### src/rtl/if_fetch.sv
// Instruction-fetch stage: PC, in-order imem request tracking, and the
// registered instruction FIFO that feeds the IF/ID register.
module if_fetch #(
  parameter logic [31:0] RESET_PC = 32'h0000_0000,
  parameter int unsigned DEPTH    = 4
) (
  input  logic        clk,
  input  logic        rst,
  input  logic        jmp,
  input  logic [31:0] jmp_addr,
  input  logic        if_id_stall,
  output logic        imem_req,
  output logic [31:0] imem_addr,
  input  logic        imem_gnt,
  input  logic        imem_rvalid,
  input  logic [31:0] imem_rdata,
  output logic [31:0] inst_addr_to_if_id,
  output logic [31:0] inst_to_if_id,
  output logic        inst_valid
);

  localparam int unsigned AW    = $clog2(DEPTH);
  localparam int unsigned CW    = $clog2(DEPTH + 1);
  localparam logic [31:0] NOP   = 32'h0000_0013;
  localparam logic [CW:0] LIMIT = (CW+1)'(DEPTH);

  logic [31:0]   fetch_pc;
  logic [31:0]   jmp_target;

  // In-flight tracker; killed entries are always the oldest, so a count suffices
  logic [31:0]   trk_addr [DEPTH];
  logic [AW-1:0] trk_wr;
  logic [AW-1:0] trk_rd;
  logic [CW-1:0] inflight;
  logic [CW-1:0] kill_cnt;

  logic [31:0]   out_addr [DEPTH];
  logic [31:0]   out_inst [DEPTH];
  logic [AW-1:0] out_wr;
  logic [AW-1:0] out_rd;
  logic [CW-1:0] out_count;

  logic [CW:0]   occupancy;
  logic          accept;
  logic          resp;
  logic          push;
  logic          pop;

  assign jmp_target = jmp_addr & ~32'h0000_0003;
  assign occupancy  = {1'b0, inflight} + {1'b0, out_count};

  assign imem_req   = !rst && !jmp && (occupancy < LIMIT);
  assign imem_addr  = fetch_pc;

  assign accept     = imem_req && imem_gnt;
  assign resp       = imem_rvalid && (inflight != '0);
  assign push       = resp && (kill_cnt == '0) && !jmp;
  assign inst_valid = (out_count != '0);
  assign pop        = inst_valid && !if_id_stall && !jmp;

  assign inst_addr_to_if_id = inst_valid ? out_addr[out_rd] : 32'h0000_0000;
  assign inst_to_if_id      = inst_valid ? out_inst[out_rd] : NOP;

  // Control state: PC, pointers and occupancy counters
  always_ff @(posedge clk or posedge rst) begin
    if (rst) begin
      fetch_pc  <= RESET_PC;
      trk_wr    <= '0;
      trk_rd    <= '0;
      inflight  <= '0;
      kill_cnt  <= '0;
      out_wr    <= '0;
      out_rd    <= '0;
      out_count <= '0;
    end else begin
      if (jmp) begin
        fetch_pc <= jmp_target;
      end else if (accept) begin
        fetch_pc <= fetch_pc + 32'd4;
      end

      if (accept) trk_wr <= trk_wr + AW'(1);
      if (resp)   trk_rd <= trk_rd + AW'(1);
      inflight <= inflight + CW'(accept) - CW'(resp);

      // Everything still outstanding after a redirect is stale
      if (jmp) begin
        kill_cnt <= inflight - CW'(resp);
      end else if (resp && (kill_cnt != '0)) begin
        kill_cnt <= kill_cnt - CW'(1);
      end

      if (jmp) begin
        out_wr    <= '0;
        out_rd    <= '0;
        out_count <= '0;
      end else begin
        if (push) out_wr <= out_wr + AW'(1);
        if (pop)  out_rd <= out_rd + AW'(1);
        out_count <= out_count + CW'(push) - CW'(pop);
      end
    end
  end

  // Payload storage needs no reset; validity lives in the counters
  always_ff @(posedge clk) begin
    if (accept) trk_addr[trk_wr] <= fetch_pc;
    if (push) begin
      out_addr[out_wr] <= trk_addr[trk_rd];
      out_inst[out_wr] <= imem_rdata;
    end
  end

endmodule

### config.mk
export PLATFORM = ihp-sg13g2
export DESIGN_NAME = if_fetch
export DESIGN_NICKNAME = d
export VERILOG_FILES = /design/src/rtl/if_fetch.sv
export SDC_FILE = /design/constraint.sdc
export NUM_CORES = 1
export LEC_CHECK = 0
export CELL_PAD_IN_SITES_DETAIL_PLACEMENT = 1
export CELL_PAD_IN_SITES_GLOBAL_PLACEMENT = 2
export CORE_ASPECT_RATIO = 1.5
export CORE_MARGIN = 24
export CORE_UTILIZATION = 47
export DETAILED_ROUTE_END_ITERATION = 8
export DONT_BUFFER_PORTS = 1
export GPL_ROUTABILITY_DRIVEN = 0
export GPL_TIMING_DRIVEN = 0
export MAX_ROUTING_LAYER = Metal4
export PLACE_DENSITY_LB_ADDON = 0.12
export REMOVE_ABC_BUFFERS = 1
export SETUP_SLACK_MARGIN = 0.1
export SLEW_MARGIN = 10
export SYNTH_ARGS = -nofsm -noshare
export SYNTH_HDL_FRONTEND = slang
export SYNTH_SLANG_ARGS = --single-unit
### constraint.sdc
create_clock -name clk -period 1.8 [get_ports clk]
set_input_delay 0.09 -clock clk [delete_from_list [all_inputs] [get_ports clk]]
set_output_delay 0.09 -clock clk [all_outputs]
set_load 0.01 [all_outputs]
## Word-level counts from Yosys, hierarchy flattened

Memories as Yosys holds them, arrays and structs flattened.
Index checks and enable logic that the tools add are counted.

- Register bits after elaboration: 49
- Bits in writable memories: 384
- Input port bits: 70
- Word-level logic and storage cells: 59
- Output and inout port bits: 98
- Memories: 3

- Order comparisons: 1
- Reduce and logical (&&, ||, !) cells: 20
- $add $sub $neg: 12
- Mux-type cells: 15

Memories:

| memory | depth | width | rd ports | clocked after memory_dff | wr ports | line | source |
|---|---|---|---|---|---|---|---|
| out_addr | 4 | 32 | 1 | 0 | 1 | 37 | `logic [31:0] out_addr [DEPTH];` |
| out_inst | 4 | 32 | 1 | 0 | 1 | 38 | `logic [31:0] out_inst [DEPTH];` |
| trk_addr | 4 | 32 | 1 | 0 | 1 | 31 | `logic [31:0] trk_addr [DEPTH];` |

Operators with widths:

| cell | count |
|---|---|
| 32-bit two-way mux | 4 |
| 32-bit by 3-bit adder with 32-bit output, second input constant | 1 |
| 1-bit logical AND | 9 |
| 3-bit two-way mux | 3 |
| 3-bit nonzero test | 3 |
| 3-bit by 1-bit subtractor with 3-bit output | 3 |
| 2-bit by 1-bit adder with 2-bit output, second input constant | 4 |
| 2-bit two-way mux | 4 |
| 2-bit nonzero test | 4 |
| 3-bit by 1-bit adder with 3-bit output | 2 |
| 3-bit by 3-bit adder with 4-bit output | 1 |
| 4-bit by 3-bit less-than comparator with 1-bit output, second input constant | 1 |
| 1-bit two-way mux | 4 |
| 1-bit zero test | 3 |
| 3-bit zero test | 1 |
| 3-bit by 1-bit subtractor with 3-bit output, second input constant | 1 |

## Logic depth before layout (Yosys ltp)

Gate-level depths: netlist of the first run.

- Depth after elaboration: 7
- Depth in mapped cells: 10
- Mapped depth without buffers: 5

## Least setup slack after synthesis of the first run

OpenSTA, ideal clock, no wires.

- Path kind: register to register
- From: register fetch_pc[10] (netlist: imem_addr[10])
- To: register fetch_pc[31] (netlist: imem_addr[31])
- Arrival time: 1231 ps
- Stages on the path, launching flop included: 9
- Path buffers: 3
- Required time: 1669 ps
- Library setup time: 131 ps
- Clock period less this slack: 1362 ps
- Setup slack: 438 ps
- Cells stage by stage: dfrbpq_1 -> buf_16 -> nand4_1 -> buf_4 -> or4_1 -> buf_4 -> nor4_2 -> nand3b_1 -> nand4_1

- Cells in the longest elaborated chain, start to end: 3

RTL lines:

| element | line | source |
|---|---|---|
| start: declaration | 27 | `logic [31:0] fetch_pc;` |
| start signal: assignment | 77 | `fetch_pc <= jmp_target;` |
| start signal: assignment | 79 | `fetch_pc <= fetch_pc + 32'd4;` |
| 32-bit by 3-bit adder with 32-bit output | 79 |  |
| 32-bit two-way mux | 78 | `end else if (accept) begin` |
| 32-bit two-way mux | 76 | `if (jmp) begin` |

Every way passes these cells. The select of a mux whose other input is x is not followed.
A chain may end at the register's enable or synchronous reset.

## Worst setup path in the final report of the first run

- From: register out_count[2]
- To: register fetch_pc[17] (netlist: imem_addr[17])

- Cells in the longest elaborated chain, start to end: 5

RTL lines:

| element | line | source |
|---|---|---|
| start: declaration | 41 | `logic [CW-1:0] out_count;` |
| start signal: assignment | 100 | `out_count <= out_count + CW'(push) - CW'(pop);` |
| 3-bit by 3-bit adder with 4-bit output | 50 | `assign occupancy = {1'b0, inflight} + {1'b0, out_count};` |
| 4-bit by 3-bit less-than comparator with 1-bit output | 52 | `assign imem_req = !rst && !jmp && (occupancy < LIMIT);` |
| 1-bit logical AND | 52 |  |
| 1-bit logical AND | 55 | `assign accept = imem_req && imem_gnt;` |
| 2-bit nonzero test (no source line) | - |  |

Every way passes these cells.

==> flow_summary_export.csv, run 1 <==
group,metric,value,unit
sta,hold_viol,0,
routing,vias,11700,
floorplanning,die_x,274,um
clock_tree,root_buffer,"buf_16",
sta,fmax,0.595,GHz
cells_and_area,final_core_util,0.576,
floorplanning,core_area,75000,um2
routing,post_drt_wl_per_cell,37.4,um
synth,netlist_area,35900,um2
pwr,p_seq_frac,0.549,
synth,synth_top_area_frac,0.566,
synth,synth_cell_types,40,
cells_and_area,drive_gt1_frac,0.107,
placement,port_buffers,0,
pwr,power,31.3,mW
clock_tree,cts_max_path_buffers,3,
synth,seq_area_frac_synth,0.566,
grt,grt_pass1_wl,107000,um
clock_tree,cts.sinks,415,
pwr,combPwrFrac,0.195,
synth,synth-main-ff-cell,"dfrbpq_1",
worst_setup_path,critPathLaunchType,"flip-flop",
routing,postRouteWirelength,71700,um
routing,vias_per_cell,6.10,
grt,grt.total_usage,0.122,
clock_tree,clock_latency,0.29,ns
placement,dp_hpwl,51600,um
worst_setup_path,worstPathArrival,1.83,ns
routing,wl_metal2,38600,um
clock_tree,cts_made_buffers,61,
worst_setup_path,path_class,"flip-flop to flip-flop",
routing,wl_metal4,600,um
pwr,p_int,25.2,mW
floorplanning,start_util,0.479,
sta,slew_violations,0,
sta,drv_fanout,0,
sta,setup_viol,0,
cells_and_area,area_growth,20.4,%
worst_setup_path,crit_fanout,7,
sta,fin_crit_sh,0.934,
sta,skew,0.00879,ns
routing,dr.pass1.iters,4,
cells_and_area,fillCellCount,4138,
floorplanning,nWellTaps,0,
routing,drt_iter0_drc,429,
sta,holdWs,0.0255,ns
clock_tree,htreeDepth,3,
pwr,p_sw,6.06,mW
routing,dr_wl_metal3,32500,um
cells_and_area,finalNetCount,1986,
floorplanning,dieArea,106000,um2
synth,synth-seq-cells,415,
run,cap_violations,0,
routing,drc_errors,0,
routing,drt.antenna.violating_nets,0,
grt,grt_max_degree,43,
pwr,ir_drop,13300,uV
synth,yosys-top-cells-area,"dfrbpq_1 57%, mux2_1 19%, mux4_1 9.8%",
sta,slew_headroom,0.817,
pwr,switching_share,0.194,
sta,setup_ws,0.119,ns
synth,synth_top_cell_by_area,"dfrbpq_1",
grt,grt_pass1_vias,13500,
pwr,power_leakage,2170,nW
cells_and_area,antenna_cells,0,
grt,grt_overflow,0,
sta,worst-slew-pin-transition,0.459,ns
pwr,clockPowerShare,0.255,
placement,place_ws,-0.851,ns
synth,synth_cells,1365,
floorplanning,rows,88,
worst_hold_path,hp-class,"primary input to flip-flop",
grt,antenna_found_initial,0,
worst_setup_path,required,1.95,ns
clock_tree,path_clk_slew,0.03,ns
floorplanning,die_y,387,um
sta,rsz0062_at_grt,"yes",
synth,syn-mean-instance-area,26.3,um2
synth,yosys_warnings,1,
outcome,status,"complete, no violations",
floorplanning,ios,168,
pwr,p_per_area,723,nW/um2
worst_setup_path,crit_path_end_kind,"flip-flop",
clock_tree,cts_tree,"done",
sta,min_period,1.68,ns
cells by family after synthesis:
family                    after synthesis  share of synthesized area
muxes                                 466                      0.287
DFF                                   415                      0.566
and+or+nand+nor                       229                     0.0608
buffers and inverters                 173                     0.0620
AOI/OAI and AO/OA                      59                     0.0158
xor gates and xnor gates               21                    0.00849
other                                   2                   0.000404
per-stage QoR:
| stage | cell area, um2 | setup TNS, ns | cells |
|---|---|---|---|
| after floorplan | 36500 | -330.97 | 1588 |
| after global placement | 36500 | -1075.03 | 1588 |
| after detailed placement | 37500 | -118.11 | 1719 |
| after CTS | 42700 | 0 | 1895 |
| after global routing | 43300 | 0 | 1919 |
| final | 43300 | 0 | 1919 |
worst paths after layout:
path / depth (start not counted) / startpoint / slack, ns / to
max: 8 / out_count[2] / 0.12 / imem_addr[17]
min: 3 / jmp / 0.03 / imem_addr[30]
max reg2reg: 8 / out_count[2] / 0.12 / imem_addr[17]
min reg2reg: 1 / out_addr[2][10] / 0.31 / out_addr[2][10]
max in group asynchronous: 3 / rst / 1.26 / imem_addr[21]
min in group asynchronous: 3 / rst / 0.23 / inflight[2]
cell type report:
| cell class | count | area, um2 | area share |
|---|---|---|---|
| Clock buffer | 65 | 2950 | 0.0682 |
| Clock inverter | 1 | 5.44 | 0.000126 |
| Inverter | 26 | 147 | 0.00340 |
| Multi-Input combinational cell | 775 | 13400 | 0.310 |
| Sequential cell | 415 | 20300 | 0.470 |
| Tie cell | 372 | 2700 | 0.0624 |
| Timing Repair Buffer | 265 | 3710 | 0.0858 |
worst max-delay path: stages (launching register included):
cell	delay, ns
dfrbpq_2	0.21
nor4_2	0.19
buf_1	0.12
and2_2	0.12
buf_1	0.10
a21oi_2	0.19
a22oi_1	0.12
dlygate4sd3_1	0.40
nand3_1	0.09
synth_stat cells, drive strengths merged (9+ instances only):
| library cell | number |
|---|---|
| a21oi | 11 |
| a22oi | 17 |
| buf | 147 |
| dfrbpq | 415 |
| inv | 26 |
| mux2 | 374 |
| mux4 | 92 |
| nand2 | 38 |
| nand3 | 28 |
| nand4 | 9 |
| nor2 | 25 |
| nor2b | 59 |
| nor3 | 16 |
| nor4 | 17 |
| o21ai | 30 |
| xnor2 | 19 |
power groups by stage:
stage / sequential (mW) / combinational [mW] / clock (mW)
5_1_grt: 17.4 / 6.64 / 8.40
3_5_place_dp: 17.3 / 5.75 / 0
2_1_floorplan: 17.2 / 4.73 / 0
4_1_cts: 17.2 / 6.11 / 8.09
3_3_place_gp: 17.7 / 5.49 / 0
6_report: 17.2 / 6.11 / 7.99
registers in the layout, summed over array words and instances (netlist names):
name and flops:
imem_addr 30, inflight 3, kill_cnt 3, out_addr 120, out_count 3, out_inst 128, out_rd 2, out_wr 2
trk_addr 120, trk_rd 2, trk_wr 2
layout by cell type (no fill, tap or decap), types with 3 or more instances in the layout:
master	count
buf_1	69
xnor2_1	19
mux2_2	3
nand4_1	9
dfrbpq_1	408
or2_1	4
nor2_1	21
nand2b_1	5
buf_2	36
nand3b_1	7
and2_1	3
nor4_1	12
tielo	4
mux4_1	92
nor3_1	12
nor3_2	4
nor4_2	5
o21ai_1	30
nor2_2	4
a22oi_1	17
or3_1	3
or4_1	3
nor2b_2	3
dfrbpq_2	7
nand2_2	3
nor2b_1	56
inv_1	26
buf_4	35
nand3_1	28
mux2_1	371
buf_16	70
nand2_1	35
dlygate4sd3_1	94
a21oi_1	10
tiehi	368
and3_1	3
buf_8	26
what timing repair did:
action	4_1_cts	5_1_grt
pin swaps	12	9
hold endpoints to repair	172	1
setup endpoints to repair	419	265
hold buffers	93	1
setup buffers	18	19
resized for setup	145	61
layer usage:
metal   global-route usage  up-vias  share of wire
Metal1                   -     6087              -
Metal2               0.216     5527           0.54
Metal3               0.143       83           0.45
Metal4            0.000242        0         0.0084
Metal5                   -        -              0
Power figures use the tool's default switching activity.
==> inputs of run 2 (changes only) <==
Settings changed: CORE_UTILIZATION 47 to 42.
==> run 2 against run 1 <==
Compared with the run above: global-route usage down 0.87 points; highest routed layer unchanged; largest cell class unchanged; critical endpoint is now trk_addr[1][14]; via count down 0.73%; the run now ends with negative hold slack, max-fanout violations unresolved; cell count down 0.68%.
==> flow_summary_export.csv, run 2 (synthesized netlist as in run 1, its figures left out) <==
group,metric,value,unit
floorplanning,dieArea,116000,um2
routing,postRouteWirelength,73500,um
pwr,power,31.3,mW
routing,vias_per_cell,6.09,
floorplanning,ios,168,
placement,place_area,37500,um2
worst_setup_path,crit_fanout,8,
grt,busiest_layer,"Metal2",
grt,grt_overflow,0,
cells_and_area,top_register,"out_inst",
sta,setup_ws,0.155,ns
clock_tree,path_clk_slew,0.03,ns
sta,slew_violations,0,
placement,place_ws,-1.08,ns
sta,hold_viol,1,
sta,slew_headroom,0.797,
sta,setup_viol,0,
cells_and_area,antenna_cells,0,
grt,grt.total_usage,0.113,
worst_setup_path,required,1.96,ns
placement,dp_hpwl,52800,um
floorplanning,rows,94,
routing,drc_errors,0,
sta,min_period,1.65,ns
cells_and_area,layout_commonest_cell,"dfrbpq_1",
grt,use_metal2,0.201,
sta,final.setup.tns,0,ns
routing,drt.antenna.violating_nets,0,
placement,port_buffers,0,
sta,drv_fanout,1,
clock_tree,clock_latency,0.29,ns
cells_and_area,top_regs,"out_inst x128, out_addr x120, trk_addr x120",
sta,fmax,0.608,GHz
routing,vias,11600,
cells_and_area,area_growth,20.0,%
routing,dr.pass1.iters,4,
floorplanning,die_x,287,um
routing,drt_iter0_drc,383,
clock_tree,cts_made_buffers,61,
pwr,power_leakage,2800,nW
clock_tree,htreeDepth,3,
cells_and_area,final_cell_mix,"406 x dfrbpq_1, 371 x mux2_1, 368 x tiehi, 98 x dlygate4sd3_1, 92 x mux4_1",
worst_setup_path,worstPathArrival,1.81,ns
cells_and_area,largest_reg_flops,128,
grt,antenna_found_initial,0,
cells_and_area,drive_gt1_frac,0.108,
run,cap_violations,0,
floorplanning,start_util,0.424,
grt,grt_util_metal4,0.000399,
outcome,status,"finished with violations",
clock_tree,cts_max_path_buffers,3,
grt,grt_util_metal3,0.132,
cells_and_area,finalNetCount,1973,
cells_and_area,design_area,43100,um2
worst_setup_path,critPathLaunchType,"flip-flop",
worst_setup_path,path_class,"flip-flop to flip-flop",
outcome,violations,"negative hold slack, max-fanout violations",
floorplanning,die_y,406,um
grt,grt_pass1_vias,13300,
floorplanning,core_area,84800,um2
clock_tree,root_buffer,"buf_16",
grt,grt_pass1_wl,108000,um
pwr,ir_drop,12100,uV
worst_hold_path,hp-class,"primary input to flip-flop",
pwr,p_per_area,727,nW/um2
clock_tree,cts.sinks,415,
clock_tree,cts_tree,"done",
floorplanning,nWellTaps,0,
sta,fin_crit_sh,0.914,
worst_setup_path,crit_path_end_kind,"flip-flop",
routing,post_drt_wl_per_cell,38.6,um
sta,holdWs,-0.0201,ns
sta,rsz0062_at_grt,"yes",
grt,grt_max_degree,65,
sta,worst-slew-pin-transition,0.510,ns
sta,skew,0.00559,ns
run 2: metal layers:
| layer | up-vias | wire, um |
|---|---|---|
| Metal1 | 6063 | - |
| Metal2 | 5494 | 40300 |
| Metal3 | 55 | 32800 |
| Metal4 | 0 | 372 |
| Metal5 | - | 0 |
run 2: metrics by stage:
step	utilization	hold WS (ns)	instances
2_1_floorplan	-	0.143	1588
4_1_cts	0.503	-0.115	1896
3_3_place_gp	0.431	0.193	1588
5_1_grt	0.508	0.00613	1906
3_5_place_dp	0.442	0.196	1718
6_report	0.508	-0.0201	1906
run 2: cell type report:
cell class | instances | area (um2)
fill | 4916 | 41700
sequential | 415 | 20300
inverter | 26 | 147
clock buffer | 65 | 2950
multi-input combinational | 775 | 13400
tie | 372 | 2700
timing repair buffer | 252 | 3580
clock inverter | 1 | 5.44
run 2: report_power, final:
part           internal, mW  switching, mW  total, mW
Combinational          3.78           2.35       6.13
Sequential             16.2           1.00       17.2
Clock                  5.25           2.77       8.01
run 2: critical path, cell delays in order, from the launching register on:
cell and delay [ns]:
dfrbpq_2 0.21, nor4_2 0.21, buf_2 0.13, and2_2 0.14
nand2_2 0.08, buf_8 0.11, buf_8 0.09, nor3_2 0.09
buf_8 0.11, buf_8 0.09, buf_8 0.10, mux2_1 0.16
run 2: path summary, 6_finish.rpt:
kind,endpoint,startpoint,cells after the start,slack (ns)
worst max-delay path,trk_addr[1][14],inflight[2],11,0.15
worst min-delay path,imem_addr[30],jmp,2,-0.02
worst max register to register,trk_addr[1][14],inflight[2],11,0.15
worst min register to register,trk_addr[3][6],trk_addr[3][6],1,0.31
max in group asynchronous,imem_addr[30],rst,4,1.10
min in group asynchronous,kill_cnt[1],rst,2,0.11
run 2: repair_timing:
item,in CTS,in global routing
pin swaps,10,5
setup buffers,16,8
resized for setup,147,56
hold buffers,96,2
hold endpoints to repair,170,13
setup endpoints to repair,451,290
